## config.mk

```make
export PLATFORM = ihp-sg13g2
export DESIGN_NAME = scan_test_ctrl
export DESIGN_NICKNAME = d
export VERILOG_FILES = /design/src/rtl/scan_ctrl_pkg.sv /design/src/rtl/scan_misr16.sv /design/src/rtl/scan_test_ctrl.sv
export SDC_FILE = /design/constraint.sdc
export NUM_CORES = 1
export LEC_CHECK = 0
export ABC_AREA = 0
export BUFFER_PORTS_ARGS = -buffer_cell sg13g2_buf_2
export CORE_MARGIN = 20
export CORE_UTILIZATION = 43
export DETAILED_ROUTE_END_ITERATION = 12
export GPL_ROUTABILITY_DRIVEN = 0
export GPL_TIMING_DRIVEN = 0
export PLACE_DENSITY = 0.66
export SETUP_SLACK_MARGIN = 0.05
export SYNTH_ARGS = -nofsm -noshare
export SYNTH_HDL_FRONTEND = slang
export SYNTH_HIERARCHICAL = 1
export SYNTH_SLANG_ARGS = --single-unit
export TNS_END_PERCENT = 5
```

## constraint.sdc

```tcl
create_clock -name C -period 1.1 [get_ports C]
set_input_delay 0.055 -clock C [delete_from_list [all_inputs] [get_ports C]]
set_output_delay 0.055 -clock C [all_outputs]
set_load 0.03 [all_outputs]
```

## src/rtl/scan_ctrl_pkg.sv

```systemverilog
// Shared types and constants for the scan test controller: FSM state encoding
// and the 16-bit signature register seed/taps.
package scan_ctrl_pkg;

    typedef enum logic [2:0] {
        StIdle,
        StShiftIn,
        StCapture,
        StUnload,
        StDone
    } state_e;

    localparam logic [15:0] MISR_SEED = 16'hFFFF;
    // Feedback taps at bits 15, 13, 12 and 10.
    localparam logic [15:0] MISR_TAPS = 16'hB400;

    function automatic logic misr_feedback(input logic [15:0] sig, input logic din);
        return (^(sig & MISR_TAPS)) ^ din;
    endfunction

endpackage

```

## src/rtl/scan_misr16.sv

```systemverilog
// 16-bit serial signature register fed by the scan-out stream; used by
// scan_test_ctrl only when SCAN_TEST_CTRL_MISR_EN is defined.
module scan_misr16
    import scan_ctrl_pkg::*;
(
    input  logic        clk_i,
    input  logic        rst_ni,
    input  logic        clear_i,
    input  logic        enable_i,
    input  logic        din_i,
    output logic [15:0] sig_o
);

    logic [15:0] sig_q, sig_d;

    always_comb begin
        sig_d = sig_q;
        if (clear_i) begin
            sig_d = MISR_SEED;
        end else if (enable_i) begin
            sig_d = {sig_q[14:0], misr_feedback(sig_q, din_i)};
        end
    end

    always_ff @(posedge clk_i or negedge rst_ni) begin
        if (!rst_ni) begin
            sig_q <= MISR_SEED;
        end else begin
            sig_q <= sig_d;
        end
    end

    assign sig_o = sig_q;

endmodule

```

## src/rtl/scan_test_ctrl.sv

```systemverilog
// Scan chain test sequencer: shift pattern in, capture once, shift response out and
// count mismatches. Optional signature output enabled by SCAN_TEST_CTRL_MISR_EN.
module scan_test_ctrl
    import scan_ctrl_pkg::*;
#(
    parameter  int unsigned CHAIN_LEN = 8,
    localparam int unsigned CNT_W     = $clog2(CHAIN_LEN + 1)
) (
    input  logic                 C,
    input  logic                 CLRbar,
    input  logic                 start,
    input  logic                 abort,
    input  logic [CHAIN_LEN-1:0] pattern,
    input  logic [CHAIN_LEN-1:0] expected,
    input  logic                 so_in,
    output logic                 NbarT,
    output logic                 Si,
    output logic                 CE,
    output logic                 busy,
    output logic                 done,
    output logic                 fail,
`ifdef SCAN_TEST_CTRL_MISR_EN
    output logic [15:0]          sig,
`endif
    output logic [CNT_W-1:0]     mismatch_cnt
);

    localparam int unsigned    IDX_W    = (CHAIN_LEN > 1) ? $clog2(CHAIN_LEN) : 1;
    localparam logic [IDX_W-1:0] IDX_LAST = IDX_W'(CHAIN_LEN - 1);

    state_e               state_q, state_d;
    logic [IDX_W-1:0]     idx_q, idx_d;
    logic [CHAIN_LEN-1:0] pattern_q, pattern_d;
    logic [CHAIN_LEN-1:0] expected_q, expected_d;
    logic [CNT_W-1:0]     cnt_q, cnt_d;
    logic                 fail_q, fail_d;
    logic                 nbart_q, nbart_d;
    logic                 si_q, si_d;
    logic                 ce_q, ce_d;
    logic                 busy_q, busy_d;
    logic                 done_q, done_d;
    logic                 accept;
    logic                 unload_en;

    always_comb begin
        state_d    = state_q;
        idx_d      = idx_q;
        pattern_d  = pattern_q;
        expected_d = expected_q;
        cnt_d      = cnt_q;
        fail_d     = fail_q;
        accept     = 1'b0;
        unload_en  = 1'b0;

        // abort beats everything, including a start in the same IDLE cycle.
        if (abort) begin
            if (state_q != StIdle) begin
                state_d = StIdle;
            end
        end else begin
            unique case (state_q)
                StIdle: begin
                    if (start) begin
                        accept     = 1'b1;
                        state_d    = StShiftIn;
                        idx_d      = '0;
                        pattern_d  = pattern;
                        expected_d = expected;
                        cnt_d      = '0;
                        fail_d     = 1'b0;
                    end
                end
                StShiftIn: begin
                    pattern_d = pattern_q << 1;
                    if (idx_q == IDX_LAST) begin
                        idx_d   = '0;
                        state_d = StCapture;
                    end else begin
                        idx_d = idx_q + IDX_W'(1);
                    end
                end
                StCapture: begin
                    state_d = StUnload;
                end
                StUnload: begin
                    unload_en  = 1'b1;
                    expected_d = expected_q << 1;
                    if (so_in != expected_q[CHAIN_LEN-1]) begin
                        cnt_d = cnt_q + CNT_W'(1);
                    end
                    if (idx_q == IDX_LAST) begin
                        idx_d   = '0;
                        state_d = StDone;
                        fail_d  = (cnt_d != '0);
                    end else begin
                        idx_d = idx_q + IDX_W'(1);
                    end
                end
                StDone: begin
                    state_d = StIdle;
                end
                default: begin
                    state_d = StIdle;
                end
            endcase
        end

        // Outputs are registered, so they are decoded from the next state.
        nbart_d = (state_d == StShiftIn) || (state_d == StUnload);
        ce_d    = (state_d == StCapture);
        si_d    = (state_d == StShiftIn) ? pattern_d[CHAIN_LEN-1] : 1'b0;
        busy_d  = (state_d != StIdle);
        done_d  = (state_d == StDone);
    end

    always_ff @(posedge C or negedge CLRbar) begin
        if (!CLRbar) begin
            state_q    <= StIdle;
            idx_q      <= '0;
            pattern_q  <= '0;
            expected_q <= '0;
            cnt_q      <= '0;
            fail_q     <= 1'b0;
            nbart_q    <= 1'b0;
            si_q       <= 1'b0;
            ce_q       <= 1'b0;
            busy_q     <= 1'b0;
            done_q     <= 1'b0;
        end else begin
            state_q    <= state_d;
            idx_q      <= idx_d;
            pattern_q  <= pattern_d;
            expected_q <= expected_d;
            cnt_q      <= cnt_d;
            fail_q     <= fail_d;
            nbart_q    <= nbart_d;
            si_q       <= si_d;
            ce_q       <= ce_d;
            busy_q     <= busy_d;
            done_q     <= done_d;
        end
    end

    assign NbarT        = nbart_q;
    assign Si           = si_q;
    assign CE           = ce_q;
    assign busy         = busy_q;
    assign done         = done_q;
    assign fail         = fail_q;
    assign mismatch_cnt = cnt_q;

`ifdef SCAN_TEST_CTRL_MISR_EN
    scan_misr16 u_misr (
        .clk_i   (C),
        .rst_ni  (CLRbar),
        .clear_i (accept),
        .enable_i(unload_en),
        .din_i   (so_in),
        .sig_o   (sig)
    );
`else
    logic unused_misr;
    assign unused_misr = accept ^ unload_en;
`endif

endmodule

```

Word level (Yosys, flattened, before mapping). Cells that the tools add are included.

Logic and storage cells: 62. Bits in registers: 32.

Bitwise gates (word level): 1. Add/sub/neg operators: 2. Muxes and demuxes: 23. Equal/unequal tests: 11. Reductions and logical operators: 13.

Operators by type and width (count): $pmux W8 S2 (2); $mux W8 (3); $mux W3 (7); $mux W4 (4); $eq A3 B2 Y1 const B (4); $pmux W3 S4 (1); $reduce_and A3 Y1 (3); $pmux W4 S2 (1); $eq A3 B1 Y1 const B (2); $eq A3 B3 Y1 const B (2); $pmux W3 S2 (1); $reduce_bool A2 Y1 (3); $reduce_bool A3 Y1 (2); $add A4 B1 Y4 const B (1); $ne A2 B2 Y1 const B (2); $reduce_and A4 Y1 (1); $reduce_bool A4 Y1 (1); $add A3 B1 Y3 const B (1); $logic_not A3 Y1 (1); $mux W1 (3); $pmux W1 S2 (1); $reduce_or A2 Y1 (1); $logic_or A1 B1 Y1 (1); $ne A1 B1 Y1 (1); $not A1 Y1 (1).

Logic depth before layout (Yosys ltp). Gate-level depths: netlist of run 1.

Depth after elaboration: 7. Depth in mapped cells: 6. Mapped depth without buffers: 4.

Worst setup path after synthesis of run 1. OpenSTA, ideal clock, no wires.

Path type: register to register. Start: reg, netlist name NbarT. End: reg expected_q[7]. Stages on the path, launching flop included: 5. Data arrival time: 0.913 ns. Buffers on the path: 1. Data required time: 0.978 ns. Setup slack: 0.065 ns. Cells stage by stage: dfrbpq_1 > nand3b_1 > buf_4 > a21oi_2 > mux2_1.

RTL lines: end signal, assigned (RTL line scan_test_ctrl.sv:133) `expected_q <= expected_d;`; end, declared (RTL line scan_test_ctrl.sv:34) `logic [CHAIN_LEN-1:0] expected_q, expected_d;`.

==> results.md, run 1 <==
- I/O pin count: 31
- Net Count, Synth: 167
- Average instance area after synthesis: 18.88 um^2
- Setup TNS after final layout: 0 ps
- Final setup viols: 0
- Starting DRC count in detailed routing: 113
- Final non-filler cell area: 3306 um^2
- Sequential power share: 67.5%
- Overall track demand over capacity in global routing: 5.019%
- Type of origin of the critical path: register
- Max-fanout violation count: 0
- Number of buffers created by CTS: 9
- Portion of the clock cycle consumed by the worst path in the final layout: approximately 93%
- DIE HEIGHT: between 100 and 150 um
- Via count normalized by instance count: 6.136
- Initial core utilization: 45.75%
- Worst path required time: about 1200 ps
- Layout cell share with drive strength beyond 1: 28.64%
- Top metal layer carrying routed signals: Metal4
- Post-route worst hold slack: 29.88 ps
- Slowest cell on the critical path: dfrbpq_2
- Finished Layout Cells: 199
- Maxcap violations: 0
- Antenna violations before repair: 0
- First-pass DRT Iterations: 4
- Internal power summed over all cells: between 2 and 2.5 mW
- NetSw: about 0.42 mW
- Clock group share of total power: 22.4%
- Pwr/cell area: 750.0 nW/um^2
- Number of nets in the layout: 220
- Reported leakage power: 186.7 nW
- Count of unique library cells instantiated by Yosys: 30
- Max-Slew Margin vs Limit: 87.19%
- Syn Std Cell Area: 2756 um^2
- Number of pins with negative max-slew slack in the final report: 0
- Highest net fanout along the worst path: 8
- CP Data Arrival Time: 1130 ps
- Total congestion overflow: 0
- Vias in the first global route: roughly 1200
- Area Growth Syn to Fin: 19.95%
- Metal4 WL post-DR: approximately 33 um
- CP cell instances: buf_8 -> nand3b_1 -> buf_4 -> buf_8 -> buf_4 -> a21o_1 -> a21o_1
- Fraction of power spent switching nets: 17.03%
- Critical path capture point type: register
- Run status: completed
- DP Cell Count: about 180
- Full die area: 14410 um^2
- Fmax achieved: 0.9738 GHz
- Fill cell count: 349
- Total DRC errors in the routed layout: 0
- Type of the worst setup path: register to register
- Unrepaired setup endpoints after global routing: true
- Standard cell area after detailed placement: 3086 um^2
- FP Rows: 20
- Sequential share of the synthesized area: a little over half
- Yosys warns: 3
- Slowest stage delay, CP: 200 ps
- Worst hold path type: primary input to register
- WL Metal3: 1.962 mm
- Maximum ir drop on the vdd rail: 3.466 mV
- Most frequent standard cell in the layout excluding fill and tap cells: buf_2
- Maximum number of pins on one net before global-route repair: 9
- Power share of the combinational group: 10.1%
- Flops & latches, synth: 30
- Inserted tap cell count: 0
- Number of buffers on the longest clock path: 2
- X dimension of the die: 120.1 um
- Buffers added on ports: 30
- CTS H-Tree Depth: 3
- Wirelength, routed: 4.940 mm
- HPWL after detailed placement: 3.776 mm
- Clock-pin slew reported for the worst setup and hold paths after clock tree synthesis: about 40 ps
- Final Hold Violating Endpoints: 0
- Routed WL per cell: roughly 25 um
- Number of nets with antenna violations after detailed routing: 0
- Skew-Pair Late Insertion Delay: 220 ps
- Top Family by Delay on Critical Path: buffers and inverters
- Crit path time final: 1027 ps
- Clock tree root buffer cell: buf_4
- Cell count after synthesis: 146
- Num Clock Sinks: 30
- Worst path buffer plus inverter count: 4
- Core box area: 6024 um^2
- TritonCTS clock tree: built
- Worst Skew: 4.029 ps
- Pin slew with the least headroom to its limit: 321.1 ps
- Metal2 WL: around 3 mm
- First-pass GRT wire length: 7.596 mm
- Highest-count cells in the layout ignoring fill and taps: 30 x buf_2, 27 x dfrbpq_1, 14 x mux2_1
- Util after Layout: 54.88%
- Antenna diode count: 0
- Total number of vias: about 1200
## repair_timing
| item | CTS | global route |
|---|---|---|
| endpoints found under the setup margin | 21 | 19 |
| setup buffers | 2 | 1 |
| hold buffers | 0 | 1 |
| gates resized for setup | 9 | 1 |
| pin swaps | 2 | 2 |
| hold endpoints to repair | 0 | 1 |
## per-layer routing
metal   GRT usage (%)  vias up
Metal5              0        -
Metal4              0        0
Metal3          6.831       14
Metal2          14.22      554
Metal1              -      653
## kinds of logic after synthesis
logic type	share of synthesized area, %
and+or+nand+nor	18.24
AOI/OAI and AO/OA	12.70
muxes	9.218
DFF	53.33
xor gates and xnor gates	1.580
buffers and inverters	4.938
## metrics by stage
| stage | total power, mW | setup WS (ps) |
|---|---|---|
| floorplan | 1.833 | 65.35 |
| global placement | 1.906 | 42.40 |
| detailed placement | 1.927 | -164.4 |
| CTS | 2.503 | 48.92 |
| global route | 2.581 | 19.08 |
| finish | 2.479 | 73.14 |
## power groups by stage
stage | clock, mW | combinational [mW] | sequential (mW)
2_1_floorplan | 0 | 0.149 | 1.68
3_3_place_gp | 0 | 0.221 | 1.68
3_5_place_dp | 0 | 0.240 | 1.69
4_1_cts | 0.581 | 0.248 | 1.67
5_1_grt | 0.625 | 0.275 | 1.68
6_report | 0.556 | 0.251 | 1.67
## cells in the mapped netlist
library cell  instances  area [um^2]
o21ai_1               8        72.58
nand3_1               5        45.36
nand4_1               3        32.66
or2_1                 3        27.22
nor3_2                2        32.66
nor2b_2               2        25.40
and2_1                4        36.29
nand2_2               1        10.89
buf_1                 1        7.258
xnor2_1               2        29.03
nand2_1               5        36.29
dfrbpq_1             30         1470
nor2b_1               2        18.14
nor3_1                4        36.29
or4_1                 3        43.55
a21o_1                6        76.20
nand3b_1              1        12.70
nor4_1                2        21.77
buf_4                 1        14.52
nor2_2                1        10.89
a22oi_1               8        86.79
and3_1                1        12.70
xor2_1                1        14.52
nand2b_1              3        27.22
inv_1                 8        43.55
buf_8                 3        70.76
nor2_1               10        72.58
mux2_1               14        254.0
a21oi_2               1        14.52
a21oi_1              11        99.79
## area by class of cell
class                           instances  area (um^2)  area share (%)
Sequential cell                        30         1475           44.62
Multi-Input combinational cell        103         1161           35.13
Timing Repair Buffer                   42        391.9           11.86
Clock buffer                            9        130.6           3.952
Buffer                                  5        92.53           2.799
Inverter                                8        43.55           1.317
Clock inverter                          2        10.89          0.3293
## registers in the layout, summed over array words and instances (netlist names)
name / flops
fail: 1
state_q: 1
mismatch_cnt: 4
idx_q: 3
busy: 1
Si: 1
NbarT: 1
CE: 1
pattern_q: 8
done: 1
expected_q: 8
## path summary, 6_finish.rpt
path | startpoint | end | slack (ps) | cells past startpoint
worst max-delay path | NbarT | expected_q[0] | 70 | 7
worst min-delay path | pattern[0] | pattern_q[0] | 30 | 3
worst max register to register | NbarT | expected_q[0] | 70 | 7
worst min register to register | pattern_q[1] | pattern_q[1] | 310 | 2
max in group asynchronous | CLRbar | expected_q[2] | 180 | 4
min in group asynchronous | CLRbar | expected_q[6] | 370 | 2
## worst reg2reg max path: stages (launching register included)
cell	delay, ps
dfrbpq_2	200
buf_8	80
nand3b_1	80
buf_4	100
buf_8	80
buf_4	90
a21o_1	150
a21o_1	130
No activity file was read; power rests on OpenSTA's default activity.
==> run 2: changes to the inputs <==
--- a/config.mk
+++ b/config.mk
@@ -11,7 +11,7 @@
 export CORE_UTILIZATION = 43
 export DETAILED_ROUTE_END_ITERATION = 12
 export GPL_ROUTABILITY_DRIVEN = 0
-export GPL_TIMING_DRIVEN = 0
+export GPL_TIMING_DRIVEN = 1
 export PLACE_DENSITY = 0.66
 export SETUP_SLACK_MARGIN = 0.05
 export SYNTH_ARGS = -nofsm -noshare
==> run 2 against run 1 <==
Effect of this change:
- first-iteration DRC count fell by 32%
- sequential cell count did not move
- utilization fell by 1.0 points
- combinational power fell by 5%
==> results.md, run 2 (same netlist as run 1, synthesis figures left out) <==
- Worst path required time: 1200 ps (about the same)
- Final WS setup: 100.5 ps (was 73.14 ps)
- Pin slew with the least headroom to its limit: 278.6 ps (was 321.1 ps)
- Number of buffers created by CTS: 9 (unchanged)
- CP Data Arrival Time: 1100 ps (was 1130 ps)
- Multi-input combinational cell area: 1150 um^2 (was 1161 um^2)
- Number of buffers on the longest clock path: 2 (unchanged)
- Type of origin of the critical path: register (unchanged)
- Routed WL per cell: 24.41 um (was 24.82 um)
- Worst hold path type: primary input to register (unchanged)
- Critical path's most frequent cell: mux2_1
- Maxcap violations: 0 (unchanged)
- Maximum ir drop on the vdd rail: 3.433 mV (was 3.466 mV)
- Total DRC errors in the routed layout: 0 (unchanged)
- Core box area: 6024 um^2 (unchanged)
- Area Growth Syn to Fin: 17.71% (was 19.95%)
- Slowest cell on the critical path: dfrbpq_1 (was dfrbpq_2)
- Critical path capture point type: register (unchanged)
- Starting DRC count in detailed routing: 77 (was 113)
- HPWL after detailed placement: 3.877 mm (was 3.776 mm)
- TritonCTS clock tree: built (unchanged)
- FP Rows: 20 (unchanged)
- CTS H-Tree Depth: 3 (unchanged)
- Antenna violations before repair: 0 (unchanged)
- Highest net fanout along the worst path: 7 (was 8)
- Final setup viols: 0 (unchanged)
- Run status: completed (unchanged)
- First-pass GRT wire length: 7.689 mm (was 7.596 mm)
- Fill cell count: 349 (unchanged)
- Layout cell share with drive strength beyond 1: 25.37% (was 28.64%)
- Vias in the first global route: 1233 (was 1197)
- Unrepaired setup endpoints after global routing: true (unchanged)
- Buffers added on ports: 30 (unchanged)
- Full die area: 14410 um^2 (unchanged)
- I/O pin count: 31 (unchanged)
- Num Clock Sinks: 30 (unchanged)
- Final Hold Violating Endpoints: 0 (unchanged)
- Setup TNS after final layout: 0 ps (unchanged)
- Maximum number of pins on one net before global-route repair: 9 (unchanged)
- Clock-pin slew reported for the worst setup and hold paths after clock tree synthesis: 40 ps (about the same)
- Skew-Pair Late Insertion Delay: 220 ps (about the same)
- First-pass DRT Iterations: 4 (unchanged)
- Type of the worst setup path: register to register (unchanged)
- Number of pins with negative max-slew slack in the final report: 0 (unchanged)
- Overall track demand over capacity in global routing: 5.084% (was 5.019%)
- Initial core utilization: 45.75% (unchanged)
- X dimension of the die: 120.1 um (unchanged)
- Total congestion overflow: 0 (unchanged)
- Most frequent standard cell in the layout excluding fill and tap cells: buf_2 (unchanged)
- Storage cell area: 1470 um^2 (was 1475 um^2)
- Fmax achieved: 1.001 GHz (was 0.9738 GHz)
- Antenna diode count: 0 (unchanged)
- CP cell instances: nand3b_1 -> buf_1 -> buf_4 -> mux2_1 -> mux2_1 (was buf_8 -> nand3b_1 -> buf_4 -> buf_8 -> buf_4 -> a21o_1 -> a21o_1)
- Worst slack after detailed placement: 63.04 ps (was -164.4 ps)
- Clock tree root buffer cell: buf_4 (unchanged)
- Worst path buffer plus inverter count: 2 (was 4)
- Crit path time final: 999.5 ps (was 1027 ps)
- Slowest stage delay, CP: 220 ps (was 200 ps)
- Number of buffers inserted for hold repair after clock tree synthesis: 0 (unchanged)
- Portion of the clock cycle consumed by the worst path in the final layout: 90.86% (was 93.35%)
- Pwr/cell area: 759.9 nW/um^2 (was 750.0 nW/um^2)
- Top Family by Delay on Critical Path: buffers and inverters (unchanged)
- Wirelength, routed: 4.906 mm (was 4.940 mm)
- Highest-count cells in the layout ignoring fill and taps: 33 x buf_2, 30 x dfrbpq_1, 14 x mux2_1, 14 x buf_1, 11 x a21oi_1 (was 30 x buf_2, 27 x dfrbpq_1, 14 x mux2_1)
- Inserted tap cell count: 0 (unchanged)
- Reported leakage power: 187.5 nW (was 186.7 nW)
- Via count normalized by instance count: 6.100 (was 6.136)
- Total number of vias: 1226 (was 1221)
- Worst Skew: 5.063 ps (was 4.029 ps)
- Max-fanout violation count: 0 (unchanged)
- Number of nets with antenna violations after detailed routing: 0 (unchanged)
- DIE HEIGHT: 120.1 um (unchanged)
- Number of nets in the layout: 222 (was 220)
- Max-Slew Margin vs Limit: 88.89% (was 87.19%)
[run 2: changes by cell type in the layout (fill, tap and decap cells not counted), moves of 3 or more]
| cell | previous run | this run |
|---|---|---|
| buf_8 | 4 | 1 |
| dfrbpq_2 | 3 | 0 |
| dfrbpq_1 | 27 | 30 |
| buf_2 | 30 | 33 |
| buf_1 | 10 | 14 |
[run 2: layout make-up]
type	count	area share (%)
clock inverter	2	0.3356
timing repair buffer	49	13.53
sequential	30	45.30
multi-input combinational	103	35.46
inverter	8	1.342
clock buffer	9	4.027
[run 2: final timing paths]
kind	startpoint	to	slack [ps]	depth (start not counted)
max in group asynchronous	CLRbar	pattern_q[6]	740	2
min reg2reg	pattern_q[0]	pattern_q[0]	300	2
max reg2reg	state_q[1]	expected_q[6]	100	5
max	state_q[1]	expected_q[6]	100	5
min	pattern[0]	pattern_q[0]	7	3
min in group asynchronous	CLRbar	busy	60	1
[run 2: where the power goes]
part / switching, mW / internal (mW)
Clock: 0.252 / 0.303
Combinational: 0.120 / 0.118
Sequential: 0.0460 / 1.63
Total: 0.418 / 2.05
[run 2: per-stage QoR]
stage	cells	hold WS, ps	utilization, %	power, mW	area [um^2]
finish	201	7.231	53.86	2.465	3244
global route	201	1.699	53.86	2.565	3244
CTS	200	3.806	53.46	2.485	3221
detailed placement	189	239.8	51.11	1.923	3079
global placement	189	231.6	51.11	1.910	3079
floorplan	146	152.0	-	1.833	2756
[run 2: layer usage]
| metal | GRT usage (%) | wire length [um] |
|---|---|---|
| Metal2 | 13.35 | 2774 |
| Metal3 | 7.688 | 1992 |
| Metal4 | 0.03362 | 139 |
| Metal5 | 0 | 0 |
[run 2: timing repair]
item,in CTS,in global routing
gates resized for setup,0,0
setup endpoints to repair,0,10
setup buffers,0,1
[run 2: tightest hold or removal path, stage by stage]
cell	delay, ps
buf_2	60
nand3_1	40
o21ai_1	40
==> run 3: changes to the inputs <==
--- a/config.mk
+++ b/config.mk
@@ -8,11 +8,11 @@
 export ABC_AREA = 0
 export BUFFER_PORTS_ARGS = -buffer_cell sg13g2_buf_2
 export CORE_MARGIN = 20
-export CORE_UTILIZATION = 43
+export CORE_UTILIZATION = 53
 export DETAILED_ROUTE_END_ITERATION = 12
 export GPL_ROUTABILITY_DRIVEN = 0
 export GPL_TIMING_DRIVEN = 1
-export PLACE_DENSITY = 0.66
+export PLACE_DENSITY = 0.79
 export SETUP_SLACK_MARGIN = 0.05
 export SYNTH_ARGS = -nofsm -noshare
 export SYNTH_HDL_FRONTEND = slang
==> run 3 against run 2 <==
Effect of this change:
- total power increased by 0.55%
- combinational power is essentially flat
- count of clock-buffer cells in the layout did not move
- routed wire length grew 0.86%
- critical endpoint is now expected_q[1]
- largest cell class unchanged
==> results.md, run 3 (same netlist as run 1, synthesis figures left out) <==
- Starting DRC count in detailed routing: 78 (was 77)
- First-pass DRT Iterations: 4 (unchanged)
- CP Depth: 5 (unchanged)
- Reported leakage power: 120.9 nW (was 187.5 nW)
- Slowest cell on the critical path: dfrbpq_1 (unchanged)
- Number of nets in the layout: 221 (was 222)
- Skew-Pair Late Insertion Delay: 220 ps (about the same)
- Routed WL per cell: 24.74 um (was 24.41 um)
- Top Family by Delay on Critical Path: flip-flops (was buffers and inverters)
- Startpoint of the worst register-to-register path: done (was state_q[1])
- Number of buffers on the longest clock path: 2 (unchanged)
- Run status: completed (unchanged)
- Max-fanout violation count: 0 (unchanged)
- Internal power summed over all cells: 2.044 mW (was 2.047 mW)
- X dimension of the die: 112.1 um (was 120.1 um)
- Worst hold path type: primary input to register (unchanged)
- TritonCTS clock tree: built (unchanged)
- CTS H-Tree Depth: 3 (unchanged)
- Core box area: 4866 um^2 (was 6024 um^2)
- Area Growth Syn to Fin: 16.98% (was 17.71%)
- Worst Skew: 6.026 ps (was 5.063 ps)
- Layout cell share with drive strength beyond 1: 23.50% (was 25.37%)
- Sequential power share: 67.6% (was 67.8%)
- Total congestion overflow: 0 (unchanged)
- Clock-pin slew reported for the worst setup and hold paths after clock tree synthesis: 40 ps (about the same)
- Worst path buffer plus inverter count: 2 (unchanged)
- Multi-input combinational cell area: 1150 um^2 (unchanged)
- Antenna violations before repair: 0 (unchanged)
- Slowest stage delay, CP: 230 ps (was 220 ps)
- Clock group share of total power: 22.8% (was 22.5%)
- Finished Layout Cells: 200 (was 201)
- Total number of vias: 1220 (was 1226)
- Inserted tap cell count: 0 (unchanged)
- Maxcap violations: 0 (unchanged)
- Portion of the clock cycle consumed by the worst path in the final layout: 91.91% (was 90.86%)
- Hold depth: 3 (unchanged)
- DP Cell Count: 186 (was 189)
- Clock tree root buffer cell: buf_4 (unchanged)
- Wirelength, routed: 4.948 mm (was 4.906 mm)
- Fraction of power spent switching nets: 17.53% (was 16.96%)
- Setup TNS after final layout: 0 ps (unchanged)
- I/O pin count: 31 (unchanged)
- Maximum number of pins on one net before global-route repair: 9 (unchanged)
- Worst Setup SP: done (was state_q[1])
- Final Hold Violating Endpoints: 0 (unchanged)
- Number of nets with antenna violations after detailed routing: 0 (unchanged)
- Number of pins with negative max-slew slack in the final report: 0 (unchanged)
- First-pass GRT wire length: 7.912 mm (was 7.689 mm)
- Highest-count cells in the layout ignoring fill and taps: 30 x dfrbpq_1, 30 x buf_2, 17 x buf_1 (was 33 x buf_2, 30 x dfrbpq_1, 14 x mux2_1, 14 x buf_1, 11 x a21oi_1)
- Final setup viols: 0 (unchanged)
- Number of buffers inserted for hold repair after clock tree synthesis: 0 (unchanged)
- HPWL after detailed placement: 3.769 mm (was 3.877 mm)
- Antenna diode count: 0 (unchanged)
- Via count normalized by instance count: 6.100 (about the same)
- NetSw: 0.4345 mW (was 0.4182 mW)
- Crit path time final: 1011 ps (was 999.5 ps)
- Fill cell count: 248 (was 349)
- Highest net fanout along the worst path: 8 (was 7)
- Max-Slew Margin vs Limit: 87.30% (was 88.89%)
- Buffers added on ports: 30 (unchanged)
- Tot Pwr: 2.479 mW (was 2.465 mW)
- Storage cell area: 1470 um^2 (unchanged)
- Critical path capture point type: register (unchanged)
- Type of the worst setup path: register to register (unchanged)
- Pin slew with the least headroom to its limit: 318.4 ps (was 278.6 ps)
- Full die area: 12570 um^2 (was 14410 um^2)
- HP Start: pattern[0] (unchanged)
- Power share of the combinational group: 9.5% (was 9.6%)
- CP cell instances: nand3b_1 -> buf_1 -> a21oi_2 -> buf_8 -> mux2_1 (was nand3b_1 -> buf_1 -> buf_4 -> mux2_1 -> mux2_1)
- Overall track demand over capacity in global routing: 5.877% (was 5.084%)
- Number of buffers created by CTS: 9 (unchanged)
- Maximum ir drop on the vdd rail: 3.452 mV (was 3.433 mV)
- Type of origin of the critical path: register (unchanged)
- Worst path required time: 1200 ps (about the same)
- Num Clock Sinks: 30 (unchanged)
- Initial core utilization: 56.64% (was 45.75%)
- Unrepaired setup endpoints after global routing: true (unchanged)
- Total DRC errors in the routed layout: 0 (unchanged)
- DIE HEIGHT: 112.1 um (was 120.1 um)
- Post-route worst hold slack: 12.66 ps (was 7.231 ps)
- CP Data Arrival Time: 1110 ps (was 1100 ps)
- Vias in the first global route: 1288 (was 1233)
- Worst-case reg-to-reg path depth: 5 (unchanged)
- FP Rows: 18 (was 20)
- Fmax achieved: 0.9892 GHz (was 1.001 GHz)
- Pwr/cell area: 768.9 nW/um^2 (was 759.9 nW/um^2)
-- run 3: changes by cell type in the layout (fill, tap and decap cells not counted), sizes merged --
cell | before | now
buf | 58 | 57
-- run 3: worst register-to-register path, delay by kind of cell, from the launching register on --
family                 cells  stage delay, ps
multiplexers               1             160
AND/OR/NAND/NOR            1             190
AO/OA/AOI/OAI              1              90
flip-flops                 1             230
buffers and inverters      2             220
-- run 3: final cells by class --
class | count | area share (%)
multi-input cells | 103 | 35.68
clock inverters | 2 | 0.3376
flip-flops and latches | 30 | 45.58
clock buffers | 9 | 4.052
inverters | 8 | 1.351
repair buffers | 48 | 13.00
-- run 3: final timing paths --
| kind | end | slack [ps] |
|---|---|---|
| min reg2reg | expected_q[0] | 310 |
| min | pattern_q[0] | 10 |
| min in group asynchronous | fail | 70 |
| max | expected_q[1] | 90 |
| max reg2reg | expected_q[1] | 90 |
| max in group asynchronous | pattern_q[0] | 720 |
-- run 3: metrics by stage --
step                util [%]  instance area (um^2)  worst slack (ps)
finish                 66.26                  3224             89.03
global route           66.26                  3224            -2.415
floorplan                  -                  2756             65.35
global placement       62.57                  3045             114.8
CTS                    65.96                  3210             64.51
detailed placement     62.57                  3045             50.44
-- run 3: repair_timing --
action	4_1_cts	5_1_grt
setup endpoints to repair	3	15
gates cloned	0	0
endpoints found under the hold margin	0	0
resized for setup	0	0
pin swaps	1	1
setup buffers	1	2
-- run 3: power by group through the flow --
stage	combinational (mW)	clock, mW	sequential (mW)
6_report	0.237	0.566	1.68
3_5_place_dp	0.231	0	1.69
3_3_place_gp	0.219	0	1.68
4_1_cts	0.237	0.577	1.68
5_1_grt	0.260	0.619	1.69
2_1_floorplan	0.149	0	1.68
-- run 3: per-layer routing --
metal | track usage [%] | vias to the layer above | part of all wire, % | routed length, um
Metal5 | 0 | - | 0 | 0
Metal4 | 0 | 0 | 2.2 | 110
Metal3 | 8.604 | 18 | 42 | 2078
Metal2 | 15.89 | 547 | 56 | 2760
Metal1 | - | 655 | - | -
